### config.mk
export PLATFORM = asap7
export DESIGN_NAME = seq_alu
export DESIGN_NICKNAME = d
export VERILOG_FILES = /design/src/rtl/alu_pkg.sv /design/src/rtl/seq_alu_mul.sv /design/src/rtl/seq_alu.sv
export SDC_FILE = /design/constraint.sdc
export NUM_CORES = 1
export LEC_CHECK = 0
export BUFFER_PORTS_ARGS = -buffer_cell BUFx4_ASAP7_75t_R
export CAP_MARGIN = 0
export CORE_ASPECT_RATIO = 0.5
export CORE_MARGIN = 1
export CORE_UTILIZATION = 25
export CORNER = TC
export DETAILED_ROUTE_END_ITERATION = 8
export GPL_TIMING_DRIVEN = 0
export HOLD_SLACK_MARGIN = 3.0
export PLACE_DENSITY = 0.43
export SYNTH_ARGS = -nofsm -noshare
export SYNTH_HDL_FRONTEND = slang
export SYNTH_SLANG_ARGS = --single-unit
### constraint.sdc
# times in ps, capacitances in fF
create_clock -name clk -period 630 [get_ports clk]
set_input_delay 94.5 -clock clk [delete_from_list [all_inputs] [get_ports clk]]
set_output_delay 94.5 -clock clk [all_outputs]
set_load 2 [all_outputs]
### src/rtl/alu_pkg.sv
// Shared encodings for the sequential ALU: operation selects and FSM states.
package alu_pkg;

  typedef enum logic [2:0] {
    FuncAdd = 3'b000,
    FuncSub = 3'b001,
    FuncAnd = 3'b010,
    FuncOr  = 3'b011,
    FuncXor = 3'b100,
    FuncShl = 3'b101,
    FuncShr = 3'b110,
    FuncMul = 3'b111
  } alu_func_e;

  localparam logic [1:0] StIdle = 2'd0;
  localparam logic [1:0] StExec = 2'd1;
  localparam logic [1:0] StDone = 2'd2;

endpackage

### src/rtl/seq_alu_mul.sv
// Shift-add multiplier: one multiplier bit consumed per step, WIDTH steps per product.
module seq_alu_mul #(
  parameter int unsigned WIDTH = 8
) (
  input  logic               clk_i,
  input  logic               rst_ni,
  input  logic               load_i,
  input  logic               step_i,
  input  logic [WIDTH-1:0]   a_i,
  input  logic [WIDTH-1:0]   b_i,
  output logic [2*WIDTH-1:0] product_o,
  output logic               finished_o
);

  localparam int unsigned CntW = $clog2(WIDTH);

  logic [WIDTH-1:0]   mcand_q, mcand_d;
  logic [2*WIDTH-1:0] prod_q, prod_d;
  logic [CntW-1:0]    cnt_q, cnt_d;
  logic [WIDTH:0]     sum;

  // Upper half accumulates; multiplier sits in the lower half and shifts out bit by bit.
  always_comb begin
    sum     = {1'b0, prod_q[2*WIDTH-1:WIDTH]} + (prod_q[0] ? {1'b0, mcand_q} : '0);
    mcand_d = mcand_q;
    prod_d  = prod_q;
    cnt_d   = cnt_q;
    if (load_i) begin
      mcand_d = a_i;
      prod_d  = {{WIDTH{1'b0}}, b_i};
      cnt_d   = '0;
    end else if (step_i) begin
      prod_d = {sum, prod_q[WIDTH-1:1]};
      cnt_d  = cnt_q + CntW'(1);
    end
  end

  always_ff @(posedge clk_i or negedge rst_ni) begin
    if (!rst_ni) begin
      mcand_q <= '0;
      prod_q  <= '0;
      cnt_q   <= '0;
    end else begin
      mcand_q <= mcand_d;
      prod_q  <= prod_d;
      cnt_q   <= cnt_d;
    end
  end

  // High on the step that completes the product.
  assign finished_o = step_i && (cnt_q == CntW'(WIDTH - 1));
  assign product_o  = prod_q;

endmodule

### src/rtl/seq_alu.sv
// Sequential ALU: latches an operation on start, executes, then publishes result/flags with done.
module seq_alu
  import alu_pkg::*;
#(
  parameter int unsigned WIDTH  = 8,
  parameter bit          MUL_EN = 1'b1
) (
  input  logic             clk,
  input  logic             rst,
  input  logic             start,
  input  logic [WIDTH-1:0] inputA,
  input  logic [WIDTH-1:0] inputB,
  input  logic             carryIn,
  input  logic [2:0]       func,
  output logic [WIDTH-1:0] result,
  output logic             carryOut,
  output logic             zero,
  output logic             negetive,
  output logic             busy,
  output logic             done
);

  logic [1:0]         state_q, state_d;
  logic [WIDTH-1:0]   a_q, a_d, b_q, b_d;
  logic               ci_q, ci_d;
  alu_func_e          func_q, func_d, func_in;
  logic [WIDTH-1:0]   pend_res_q, pend_res_d;
  logic               pend_co_q, pend_co_d;
  logic [WIDTH-1:0]   result_q, result_d;
  logic               co_q, co_d, zero_q, zero_d, neg_q, neg_d, done_q, done_d;
  logic [WIDTH-1:0]   alu_res, fin_res;
  logic               alu_co, fin_co;
  logic [WIDTH:0]     sum_w;
  logic               is_mul, mul_load, mul_step, mul_fin;
  logic [2*WIDTH-1:0] mul_prod;

  // Without the multiplier, the MUL encoding degrades to ADD at latch time.
  assign func_in  = (!MUL_EN && (func == FuncMul)) ? FuncAdd : alu_func_e'(func);
  assign is_mul   = (func_q == FuncMul);
  assign mul_load = (state_q == StIdle) && start && (func_in == FuncMul);
  assign mul_step = (state_q == StExec) && is_mul;

  seq_alu_mul #(
    .WIDTH(WIDTH)
  ) u_mul (
    .clk_i     (clk),
    .rst_ni    (rst),
    .load_i    (mul_load),
    .step_i    (mul_step),
    .a_i       (inputA),
    .b_i       (inputB),
    .product_o (mul_prod),
    .finished_o(mul_fin)
  );

  always_comb begin
    alu_res = '0;
    alu_co  = 1'b0;
    sum_w   = '0;
    unique case (func_q)
      FuncAdd, FuncMul: begin
        sum_w   = {1'b0, a_q} + {1'b0, b_q} + {{WIDTH{1'b0}}, ci_q};
        alu_res = sum_w[WIDTH-1:0];
        alu_co  = sum_w[WIDTH];
      end
      FuncSub: begin
        sum_w   = {1'b0, a_q} + {1'b0, ~b_q} + {{WIDTH{1'b0}}, ci_q};
        alu_res = sum_w[WIDTH-1:0];
        alu_co  = sum_w[WIDTH];
      end
      FuncAnd: alu_res = a_q & b_q;
      FuncOr:  alu_res = a_q | b_q;
      FuncXor: alu_res = a_q ^ b_q;
      FuncShl: begin
        alu_res = {a_q[WIDTH-2:0], 1'b0};
        alu_co  = a_q[WIDTH-1];
      end
      FuncShr: begin
        alu_res = {1'b0, a_q[WIDTH-1:1]};
        alu_co  = a_q[0];
      end
    endcase
  end

  assign fin_res = is_mul ? mul_prod[WIDTH-1:0] : pend_res_q;
  assign fin_co  = is_mul ? (|mul_prod[2*WIDTH-1:WIDTH]) : pend_co_q;

  always_comb begin
    state_d    = state_q;
    a_d        = a_q;
    b_d        = b_q;
    ci_d       = ci_q;
    func_d     = func_q;
    pend_res_d = pend_res_q;
    pend_co_d  = pend_co_q;
    result_d   = result_q;
    co_d       = co_q;
    zero_d     = zero_q;
    neg_d      = neg_q;
    done_d     = 1'b0;
    case (state_q)
      StIdle: begin
        if (start) begin
          a_d     = inputA;
          b_d     = inputB;
          ci_d    = carryIn;
          func_d  = func_in;
          state_d = StExec;
        end
      end
      StExec: begin
        if (is_mul) begin
          if (mul_fin) state_d = StDone;
        end else begin
          pend_res_d = alu_res;
          pend_co_d  = alu_co;
          state_d    = StDone;
        end
      end
      StDone: begin
        result_d = fin_res;
        co_d     = fin_co;
        zero_d   = (fin_res == '0);
        neg_d    = fin_res[WIDTH-1];
        done_d   = 1'b1;
        state_d  = StIdle;
      end
      default: state_d = StIdle;
    endcase
  end

  always_ff @(posedge clk or negedge rst) begin
    if (!rst) begin
      state_q    <= StIdle;
      a_q        <= '0;
      b_q        <= '0;
      ci_q       <= 1'b0;
      func_q     <= FuncAdd;
      pend_res_q <= '0;
      pend_co_q  <= 1'b0;
      result_q   <= '0;
      co_q       <= 1'b0;
      zero_q     <= 1'b1;
      neg_q      <= 1'b0;
      done_q     <= 1'b0;
    end else begin
      state_q    <= state_d;
      a_q        <= a_d;
      b_q        <= b_d;
      ci_q       <= ci_d;
      func_q     <= func_d;
      pend_res_q <= pend_res_d;
      pend_co_q  <= pend_co_d;
      result_q   <= result_d;
      co_q       <= co_d;
      zero_q     <= zero_d;
      neg_q      <= neg_d;
      done_q     <= done_d;
    end
  end

  assign result   = result_q;
  assign carryOut = co_q;
  assign zero     = zero_q;
  assign negetive = neg_q;
  assign done     = done_q;
  assign busy     = (state_q != StIdle);

endmodule

After elaboration in Yosys (flattened, before gate mapping)
Cells that the tools add are included.
- register bits after elaboration: 70
- word-level logic and storage cells: 67
- equal/unequal tests: 13
- bitwise logic cells: 5
- add/sub/neg operators: 6
- muxes and demuxes: 14
- reductions and logical operators: 14
- operators by type and width (operator ; number):
    8-bit case mux with 7 select lines ; 1
    16-bit two-way mux ; 2
    8-bit by 8-bit adder with 9-bit output ; 2
    9-bit by 1-bit adder with 9-bit output ; 2
    3-bit equality test, second input constant ; 6
    8-bit two-way mux ; 2
    8-bit by 9-bit adder with 9-bit output ; 1
    8-bit AND ; 1
    8-bit logical NOT ; 1
    8-bit NOT ; 1
    8-bit bitwise OR ; 1
    8-bit OR reduction ; 1
    8-bit XOR ; 1
    3-bit by 2-bit equality test with 1-bit output, second input constant ; 2
    2-bit two-way mux ; 3
    3-bit two-way mux ; 2
    2-bit AND reduction ; 3
    1-bit logical AND ; 4
    1-bit case mux with 4 select lines ; 1
    2-bit case mux with 2 select lines ; 1
    2-bit nonzero test ; 2
    3-bit by 1-bit adder with 3-bit output, second input constant ; 1
    3-bit by 1-bit equality test with 1-bit output, second input constant ; 1
    3-bit logical NOT ; 1
    8 further kinds ; 9

Longest topological paths before layout
Gate-level depths: netlist of run 1.
- word-level depth: 6
- gate-level depth with buffers: 12
- mapped depth without buffers: 11

By module
Synthesis of run 1 repeated with hierarchy kept, for this count alone.
- cell total of the unflattened synthesis: 558
- area total of the unflattened synthesis: 75.437 sq um
- by module, submodules not included (module ; sequential area each (sq um) ; area an instance (sq um) ; instances ; cells each):
    seq_alu ; 15.921 ; 48.828 ; 1 ; 364
    seq_alu_mul ; 10.235 ; 26.608 ; 1 ; 194

Worst setup path before layout of run 1
OpenSTA, ideal clock, no wires.
- path kind: register -> register
- start point: register u_mul.prod_q[0] (netlist: u_mul.product_o[0])
- end point: register u_mul.prod_q[13] (netlist: u_mul.product_o[13])
- data arrival time: 397.0 ps
- data required time: 602.7 ps
- library setup time: 27.3 ps
- buffers on the path: 3
- cell stages (with the launch flop): 13
- clock period less this slack: 424.4 ps
- setup slack: 205.6 ps
- cells stage by stage: DFFASRHQNx1 BUFx6f BUFx2 OR3x1 FAx1 INVx1 OR3x1 OA211x2 BUFx2 NOR3x1 AO31x2 XNOR2x2 OAI22x1
- longest elaborated chain between the ends: 4
- ends and longest elaborated chain (item ; RTL line ; text):
    start: declaration ; seq_alu_mul.sv:18 ; logic [2*WIDTH-1:0] prod_q, prod_d;
    start signal: assignment ; seq_alu_mul.sv:45 ; prod_q <= prod_d;
    8-bit two-way mux ; seq_alu_mul.sv:24 ; sum = {1'b0, prod_q[2*WIDTH-1:WIDTH]} + (prod_q[0] ? {1'b0, mcand_q} : '0);
    8-bit by 9-bit adder with 9-bit output ; seq_alu_mul.sv:24 ;
    16-bit two-way mux ; seq_alu_mul.sv:32 ; end else if (step_i) begin
    16-bit two-way mux ; seq_alu_mul.sv:28 ; if (load_i) begin
No other way between the ends. The select of a mux whose other input is x is not followed.
A chain may end at the register's enable or synchronous reset.

Final worst setup path of run 1
Same ends and word-level chain as after synthesis.

==> qor.yml, run 1 <==
outcome: "finished, final reports clean"
dieHeight_um: 13.88
synth_area_per_cell_um2: 0.1361
antenna_cells: 0
crit_buf_inv: 4
crit_cells: 12
via_per_inst: 7.214
postCtsSetupBuffers: 0
critPathMaxStageDelay_ps: 65
fin_skew_ps: 3.317
post-route-min-period_ps: 451.5
r2r_start: "u_mul.product_o[0]"
p_sw_share_pct: 41.27
final_nets: 661
ys_seq_area_share_pct: 37.04
setup_violations: 0
drive_above_1_share_pct: 33.39
num-fill-cells: 1303
floorplan.initialDensity_pct: 25.66
drc: 0
wl_m2_um: 790
fin_crit_sh_pct: 71.66
synth_top_cell_by_area: "DFFASRHQNx1"
drtIter0Drc: 129
design_area_um2: 82.01
p_switching_uw: 428.5
finalNonFillerCells: 724
clock_path_buffers: 2
final_cell_mix: "DFFASRHQNx1, TIEHIx1, INVx1, AO21x1, NOR2x1"
netlist_area_um2: 70.61
setup_tns_ps: 0
critPathLaunchType: "register"
ys.flop_type: "DFFASRHQNx1"
grt_overflow: 0
critPathTopFamily: "buffers and inverters"
slew_headroom_pct: 26.77
grt_pass1_vias: 4737
cts_resized: 0
timing.max_cap.violations: 0
wl_m4_um: 100
ys_ff_latch: 69
grt_first_pass_wirelength_mm: 2.680
grt_usage_pct: 6.054
holdBufCountCts: 0
dpl_cell_area_um2: 79.67
synth_top_area_share_pct: 37.04
cts-root-buf: "BUFx8"
ant_nets: 0
required_ps: 663
drt-total-wl_mm: 1.761
hold_path_class: "input port to async pin"
p_clk_share_pct: 11.2
post_drt_wl_per_cell_um: 2.432
hold_viol: 0
worst_pin_slew_ps: 234.3
critPathArrivalTime_ps: 485
die_w_um: 25.77
crit_path_max_fanout: 10
firstDrtPassIters: 4
synthTopCellsByArea: "DFFASRHQNx1, AO21x1, NOR2x1, XNOR2x2, OA21x2"
async_flop_share_pct: 100.0
internal_power_uw: 609.7
area_growth_pct: 16.15
rsz0062_at_grt: "no"
cp_slowest_cell: "DFFASRHQNx1"
placed_cells: 708
wl_m3_um: 821
maxSlewViolCount: 0
numPortBuffers: 35
r2r_cells: 12
grt_max_degree: 70
htree_levels: 3
p_leak_nw: 56.61
place_hpwl_mm: 1.322
cts_made_buffers: 9
io_pins: 36
clock_latency_ps: 55
p_seq_share_pct: 26.0
end_kind: "register"
row_count: 43
place_congestion: 0.5546
clk_pin_slew_ps: 16
core_um2: 275.2
path_cells: "BUFx6f -> BUFx2 -> OR3x1 -> FAx1 -> INVx1 -> OR3x1 -> OA211x2 -> BUFx2 -> AOI211x1 -> AO31x2 -> XNOR2x2 -> OAI22x1"
cts_tree: "built"
reg2reg_to: "u_mul.product_o[13]"
fmax_mhz: 2215
irDropWorstVdd_uv: 3294
cts.sinks: 69
netlist_instances: 519
dr_total_vias: 5223
synth_warnings: 1
dieArea_um2: 357.7
yosys.cell_types.count: 44
power_density_nw_per_um2: 12660
r2r_slack_ps: 179
p_comb_share_pct: 62.8
path_class: "register to register"
## power groups by stage
stage	logic, mW	clock network, mW	registers [mW]
floorplan	0.564	0	0.263
global placement	0.653	0	0.274
detailed placement	0.654	0	0.274
CTS	0.656	0.119	0.271
global route	0.686	0.124	0.276
finish	0.652	0.116	0.270
## cells in the mapped netlist, types with 7 or more instances
cell type    count
OR3x1           16
INVx1           54
NOR2x1          46
OR4x1            7
OA211x2          8
OAI22x1          9
OA21x2          26
AND2x2          17
AO221x1         16
NAND2x1         24
AOI21x1          8
XNOR2x2         17
MAJx2           19
AO21x1          52
OAI21x1          8
DFFASRHQNx1     69
XOR2x2           8
OR2x2           11
AND3x1          17
BUFx2           33
## area by class of cell
class	count	area (um2)	area share, %
inverters	56	2.479	3.022
tie cells	69	3.018	3.680
repair buffers	35	3.572	4.356
well taps	86	2.508	3.058
plain buffers	42	3.426	4.178
multi-input cells	351	38.51	46.95
clock buffers	11	1.954	2.382
clock inverters	5	0.3937	0.4800
flip-flops and latches	69	26.16	31.89
## cell families (layout without fill, tap and decap cells)
logic type                 after synthesis  count (layout)  synth area share [%]
AOI/OAI and AO/OA                      147             147                 23.70
xor gates and xnor gates                27              27                 6.174
adders and majority gates               24              24                 4.976
buffers and inverters                   98             149                 8.363
DFF                                     69              69                 37.04
other                                    1              69               0.06195
and+or+nand+nor                        153             153                 19.68
## layer usage
layer  GRT usage [%]  share of wire [%]  vias up
M1                 -                  -     1924
M2             14.76                 45     3061
M3             11.43                 47      191
M4             1.681                5.7       47
M5             1.744                2.8        0
M6                 0                  0        0
M7                 0                  0        -
## flip-flops by register name, summed over array words and instances, names as in the netlist
signal,cells
func_q,3
zero,1
ci_q,1
a_q,8
u_mul.product_o,16
pend_co_q,1
carryOut,1
pend_res_q,8
u_mul.cnt_q,3
done,1
state_q,2
b_q,8
u_mul.mcand_q,8
result,8
## worst max-delay path by stage
stage                     slack, ps             endpoint               start
after floorplan                 206  u_mul.product_o[13]  u_mul.product_o[0]
after global placement          178  u_mul.product_o[13]  u_mul.product_o[0]
after detailed placement        177  u_mul.product_o[13]  u_mul.product_o[0]
after CTS                       177  u_mul.product_o[13]  u_mul.product_o[0]
after global routing            165  u_mul.product_o[13]  u_mul.product_o[0]
final                           179  u_mul.product_o[13]  u_mul.product_o[0]
## through the flow
stage / setup WS (ps) / util [%] / power, mW / hold slack (ps)
global placement: 177.6 / 28.95 / 0.9270 / 60.23
CTS: 176.9 / 29.80 / 1.046 / 61.49
global route: 165.2 / 29.80 / 1.086 / 57.76
detailed placement: 177.5 / 28.95 / 0.9274 / 61.84
finish: 178.5 / 29.80 / 1.038 / 57.19
floorplan: 205.6 / - / 0.8266 / 57.68
Power figures use the tool's default switching activity.
==> inputs of run 2 (changes only) <==
==> constraint.sdc (replaced) <==
# times in ps, capacitances in fF
create_clock -name clk -period 450 [get_ports clk]
set_input_delay 67.5 -clock clk [delete_from_list [all_inputs] [get_ports clk]]
set_output_delay 67.5 -clock clk [all_outputs]
set_load 2 [all_outputs]
==> run 2 against run 1 <==
  * Sequential share of layout area fell by 0.17 points
  * Final cell count grew 0.69%
  * Critical path type unchanged
  * Global-route usage about the same
  * Combinational power grew 42%
  * Clock power increased by 41%
  * Design area rose by 0.55%
  * Largest power group unchanged
  * Die area stayed put
==> qor.yml, run 2 (synthesized netlist as in run 1, its figures left out) <==
grt_first_pass_wirelength_mm: 2.677  # was 2.680 mm
p_seq_share_pct: 25.7  # was 26.0%
critPathLaunchType: "register"  # unchanged
cts_made_buffers: 9  # unchanged
internal_power_uw: 859.2  # was 609.7 uW
grt_max_degree: 70  # unchanged
reg2reg_to: "u_mul.product_o[13]"  # unchanged
clock_latency_ps: 55  # about the same
crit_buf_inv: 4  # unchanged
core_um2: 275.2  # unchanged
drtIter0Drc: 121  # was 129
worst_slack_ps: 11.44  # was 178.5 ps
final_nets: 666  # was 661
grt_usage_pct: 6.051  # was 6.054%
htree_levels: 3  # unchanged
outcome: "finished, final reports clean"  # unchanged
floorplan.initialDensity_pct: 25.66  # unchanged
place_congestion: 0.5546  # unchanged
final_core_util_pct: 29.96  # was 29.80%
p_switching_uw: 602.2  # was 428.5 uW
post_drt_wl_per_cell_um: 2.417  # was 2.432 um
r2r_cells: 12  # unchanged
p_sw_share_pct: 41.20  # was 41.27%
hold_path_class: "input port to async pin"  # unchanged
path_cells: "BUFx6f -> BUFx3 -> OR3x1 -> FAx1 -> INVx1 -> OR3x1 -> OA211x2 -> BUFx2 -> NOR3x1 -> AO31x2 -> XNOR2x2 -> OAI22x1"  # was BUFx6f -> BUFx2 -> OR3x1 -> FAx1 -> INVx1 -> OR3x1 -> OA211x2 -> BUFx2 -> AOI211x1 -> AO31x2 -> XNOR2x2 -> OAI22x1
irDropWorstVdd_uv: 4634  # was 3294 uV
dieHeight_um: 13.88  # unchanged
fin_skew_ps: 3.308  # was 3.317 ps
drc: 0  # unchanged
fin_crit_sh_pct: 97.46  # was 71.66%
via_per_inst: 7.191  # was 7.214
critPathTopFamily: "buffers and inverters"  # unchanged
p_comb_share_pct: 63.1  # was 62.8%
ant_nets: 0  # unchanged
row_count: 43  # unchanged
grt_pass1_vias: 4738  # was 4737
num-fill-cells: 1307  # was 1303
maxSlewViolCount: 0  # unchanged
end_kind: "register"  # unchanged
dr_total_vias: 5242  # was 5223
numPortBuffers: 35  # unchanged
setup_violations: 0  # unchanged
slew_headroom_pct: 31.62  # was 26.77%
p_clk_share_pct: 11.1  # was 11.2%
hold_viol: 0  # unchanged
dieArea_um2: 357.7  # unchanged
grt_overflow: 0  # unchanged
post-place-ws_ps: -2.502  # was 177.5 ps
finalNonFillerCells: 729  # was 724
antenna_cells: 0  # unchanged
cts.sinks: 69  # unchanged
path_common_cell: "OR3x1"
path_class: "register to register"  # unchanged
p_leak_nw: 57.39  # was 56.61 nW
drt-total-wl_mm: 1.762  # was 1.761 mm
clock_path_buffers: 2  # unchanged
placed_cells: 708  # unchanged
power_density_nw_per_um2: 17720  # was 12660 nW/um2
cp_slowest_cell: "DFFASRHQNx1"  # unchanged
required_ps: 483  # was 663 ps
worst_pin_slew_ps: 218.8  # was 234.3 ps
firstDrtPassIters: 4  # unchanged
fmax_mhz: 2280  # was 2215 MHz
clk_pin_slew_ps: 16  # about the same
cts-root-buf: "BUFx8"  # unchanged
drive_above_1_share_pct: 33.90  # was 33.39%
seq_area_um2: 26.16  # unchanged
place_hpwl_mm: 1.322  # unchanged
die_w_um: 25.77  # unchanged
r2r_slack_ps: 11  # was 179 ps
critPathArrivalTime_ps: 472  # was 485 ps
r2r_start: "u_mul.product_o[0]"  # unchanged
io_pins: 36  # unchanged
design_area_um2: 82.46  # was 82.01 um2
dpl_cell_area_um2: 79.67  # unchanged
area_growth_pct: 16.79  # was 16.15%
cts_tree: "built"  # unchanged
largest_reg_flops: 16  # unchanged
multi_input_area_um2: 38.51  # unchanged
crit_path_max_fanout: 10  # unchanged
critPathMaxStageDelay_ps: 65  # about the same
final_cell_mix: "DFFASRHQNx1, TIEHIx1, INVx1, AO21x1, NOR2x1"  # unchanged
timing.max_cap.violations: 0  # unchanged
post-route-min-period_ps: 438.6  # was 451.5 ps
==> run 2: power groups by stage <==
stage | Combinational [mW] | Clock (mW) | Sequential [mW]
5_1_grt | 0.971 | 0.173 | 0.384
4_1_cts | 0.918 | 0.167 | 0.379
2_1_floorplan | 0.789 | 0 | 0.368
3_5_place_dp | 0.915 | 0 | 0.383
6_report | 0.923 | 0.163 | 0.376
3_3_place_gp | 0.915 | 0 | 0.383
==> run 2: worst register-to-register path, stage by stage, from the launching register on <==
cell         delay [ps]
DFFASRHQNx1          65
BUFx6f               28
BUFx3                31
OR3x1                39
FAx1                 31
INVx1                24
OR3x1                32
OA211x2              35
BUFx2                29
NOR3x1               24
AO31x2               30
XNOR2x2              36
OAI22x1              14
==> run 2: area by class of cell <==
| cell class | count | share of cell area, % |
|---|---|---|
| Buffer | 42 | 4.173 |
| Clock buffer | 11 | 2.369 |
| Clock inverter | 5 | 0.4774 |
| Inverter | 56 | 3.006 |
| Multi-Input combinational cell | 351 | 46.69 |
| Sequential cell | 69 | 31.72 |
| Tap cell | 86 | 3.041 |
| Tie cell | 69 | 3.660 |
| Timing Repair Buffer | 40 | 4.862 |
==> run 2: worst max-delay path by stage <==
stage / startpoint / end / slack (ps) / depth (start not counted)
after CTS: u_mul.product_o[0] / u_mul.product_o[13] / 2 / 12
final: u_mul.product_o[0] / u_mul.product_o[13] / 11 / 12
after detailed placement: u_mul.product_o[0] / u_mul.product_o[13] / -3 / 12
after global routing: u_mul.product_o[0] / u_mul.product_o[13] / -0.2 / 12
after floorplan: u_mul.product_o[0] / u_mul.product_o[13] / 26 / 12
after global placement: u_mul.product_o[0] / u_mul.product_o[13] / -2 / 12
==> run 2: stage by stage <==
stage / TNS, ps / power (mW) / hold slack (ps)
finish: 0 / 1.461 / 31.23
global route: -0.2177 / 1.528 / 30.76
global placement: -2.399 / 1.298 / 60.23
CTS: 0 / 1.465 / 38.06
detailed placement: -2.502 / 1.298 / 61.84
floorplan: 0 / 1.157 / 40.83
==> run 2: routing by layer <==
| layer | wire, um | global-route usage, % |
|---|---|---|
| M7 | 0 | 0 |
| M3 | 814 | 11.34 |
| M4 | 104 | 1.692 |
| M6 | 0 | 0 |
| M2 | 788 | 14.73 |
| M5 | 55 | 1.859 |
==> run 2: timing repair <==
| action | 4_1_cts | 5_1_grt |
|---|---|---|
| hold buffers | 0 | 0 |
| setup endpoints to repair | 1 | 2 |
| gates cloned | 0 | 0 |
| gates resized for setup | 1 | 0 |
| pin swaps | 2 | 1 |
| setup buffers | 1 | 4 |
==> inputs of run 3 (changes only) <==
--- a/config.mk
+++ b/config.mk
@@ -12,9 +12,10 @@
 export CORE_UTILIZATION = 25
 export CORNER = TC
 export DETAILED_ROUTE_END_ITERATION = 8
+export GPL_ROUTABILITY_DRIVEN = 0
 export GPL_TIMING_DRIVEN = 0
 export HOLD_SLACK_MARGIN = 3.0
-export PLACE_DENSITY = 0.43
 export SYNTH_ARGS = -nofsm -noshare
 export SYNTH_HDL_FRONTEND = slang
 export SYNTH_SLANG_ARGS = --single-unit
+export TNS_END_PERCENT = 30
==> run 3 against run 2 <==
  * Register-to-register slack is essentially flat
  * Sequential cell count did not move
  * Setup slack better by 0.54 ps
  * Clock skew up 0.41 ps
  * Wire length shrank 9.4%
  * Critical path depth unchanged
  * Core utilization is essentially flat
  * Hold slack improved by 7.5 ps
  * Die area unchanged
  * Largest cell class unchanged
==> qor.yml, run 3 (synthesized netlist as in run 1, its figures left out) <==
outcome: "finished, final reports clean"  # unchanged
place_hpwl_mm: 1.211  # was 1.322 mm
drt-total-wl_mm: 1.596  # was 1.762 mm
antenna_cells: 0  # unchanged
rsz0062_at_grt: "no"
irDropWorstVdd_uv: 4510  # was 4634 uV
power_density_nw_per_um2: 17770  # was 17720 nW/um2
fin_hold_ws_ps: 38.72  # was 31.23 ps
hold_viol: 0  # unchanged
dieHeight_um: 13.88  # unchanged
dieArea_um2: 357.7  # unchanged
cts_made_buffers: 9  # unchanged
setup_violations: 0  # unchanged
drc: 0  # unchanged
drive_above_1_share_pct: 33.59  # was 33.90%
crit_path_max_fanout: 10  # unchanged
p_leak_nw: 57.38  # was 57.39 nW
via_per_inst: 7.198  # was 7.191
grt_usage_pct: 5.391  # was 6.051%
cp_slowest_cell: "DFFASRHQNx1"  # unchanged
r2r_start: "u_mul.product_o[0]"  # unchanged
io_pins: 36  # unchanged
largest_reg_flops: 16  # unchanged
required_ps: 483  # about the same
clock_path_buffers: 2  # unchanged
grt_pass1_vias: 4598  # was 4738
wl_m2_um: 639  # was 788 um
path_cells: "BUFx6f -> BUFx3 -> OR3x1 -> FAx1 -> INVx1 -> OR3x1 -> OA211x2 -> BUFx2 -> NOR3x1 -> AO31x2 -> XNOR2x2 -> OAI22x1"  # unchanged
fin_crit_sh_pct: 97.34  # was 97.46%
cp-startpoint: "u_mul.product_o[0]"  # unchanged
wl_m3_um: 800  # was 814 um
drtIter0Drc: 202  # was 121
final_nets: 664  # was 666
htree_levels: 3  # unchanged
fmax_mhz: 2283  # was 2280 MHz
cts_tree: "built"  # unchanged
clock_latency_ps: 54  # was 55 ps
firstDrtPassIters: 4  # unchanged
hold_path_class: "input port to async pin"  # unchanged
grt_overflow: 0  # unchanged
cts.sinks: 69  # unchanged
r2r_cells: 12  # unchanged
wl_m4_um: 118  # was 104 um
cts-root-buf: "BUFx8"  # unchanged
path_class: "register to register"  # unchanged
post-route-min-period_ps: 438.0  # was 438.6 ps
die_w_um: 25.77  # unchanged
final_cell_mix: "DFFASRHQNx1, TIEHIx1, INVx1, AO21x1, NOR2x1"  # unchanged
slew_headroom_pct: 43.99  # was 31.62%
timing.max_cap.violations: 0  # unchanged
worst_pin_slew_ps: 179.2  # was 218.8 ps
end_kind: "register"  # unchanged
path_common_cell: "OR3x1"  # unchanged
clk_pin_slew_ps: 16  # about the same
numPortBuffers: 35  # unchanged
holdBufCountCts: 0  # unchanged
floorplan.initialDensity_pct: 25.66  # unchanged
post_drt_wl_per_cell_um: 2.198  # was 2.417 um
ant_nets: 0  # unchanged
setup_tns_ps: 0  # unchanged
critPathLaunchType: "register"  # unchanged
grt_max_degree: 70  # unchanged
core_um2: 275.2  # unchanged
maxSlewViolCount: 0  # unchanged
area_growth_pct: 16.75  # was 16.79%
fin_skew_ps: 3.718  # was 3.308 ps
row_count: 43  # unchanged
final_core_util_pct: 29.95  # was 29.96%
dr_total_vias: 5226  # was 5242
top_layer: "M5"  # unchanged
critPathMaxStageDelay_ps: 67  # was 65 ps
critPathArrivalTime_ps: 471  # was 472 ps
grt_first_pass_wirelength_mm: 2.463  # was 2.677 mm
-- run 3: changes by cell type in the layout (fill, tap and decap cells not counted) --
cell    delta
INVx4      -1
BUFx8      +1
INVx3      -2
BUFx10     +1
BUFx3      -2
-- run 3: area by class of cell --
class / instances / area [um2]
fillers: 1232 / 192.8
plain buffers: 42 / 3.441
multi-input cells: 351 / 38.51
clock buffers: 13 / 2.333
tie cells: 69 / 3.018
flip-flops and latches: 69 / 26.16
clock inverters: 2 / 0.1604
inverters: 56 / 2.479
repair buffers: 38 / 3.835
well taps: 86 / 2.508
-- run 3: through the flow --
| step | setup slack, ps | power (mW) | cell area, um2 | std cells |
|---|---|---|---|---|
| 6_report | 11.98 | 1.465 | 82.44 | 726 |
| 4_1_cts | 2.627 | 1.461 | 82.17 | 723 |
| 3_3_place_gp | -0.1251 | 1.282 | 79.67 | 708 |
| 5_1_grt | 1.519 | 1.518 | 82.44 | 726 |
| 3_5_place_dp | 0.6023 | 1.288 | 79.67 | 708 |
| 2_1_floorplan | 25.63 | 1.157 | 73.59 | 587 |
-- run 3: path summary, 6_finish.rpt --
path	slack [ps]	to
worst min-delay path	39	u_mul.product_o[13]
max in group asynchronous	325	zero
min in group clk	43	b_q[0]
worst max-delay path	12	u_mul.product_o[13]
worst min register to register	64	u_mul.product_o[7]
worst max register to register	12	u_mul.product_o[13]
-- run 3: repair_timing --
action	CTS	global route
setup buffers	0	3
endpoints found under the setup margin	1	1
pin swaps	1	2
resized for setup	1	0
-- run 3: report_power, final --
group / switching, mW / leakage, nW / internal [mW]
Clock: 0.0687 / 3.42 / 0.103
Combinational: 0.444 / 42.3 / 0.472
Sequential: 0.0808 / 11.7 / 0.296
Total: 0.594 / 57.4 / 0.872
-- run 3: per-layer routing --
metal  track usage (%)  up-vias
M7                   0        -
M6                   0        0
M5               1.331        0
M4               1.317       47
M3               10.92      258
M2               12.63     2992
M1                   -     1929
-- run 3: worst max-delay path, delay by kind of cell, from the launching register on --
| family | cells | cell delay [ps] |
|---|---|---|
| compound gates | 3 | 79 |
| xor+xnor | 1 | 36 |
| fa+ha+maj | 1 | 33 |
| buf+inv | 4 | 106 |
| flops | 1 | 67 |
| simple gates | 3 | 94 |
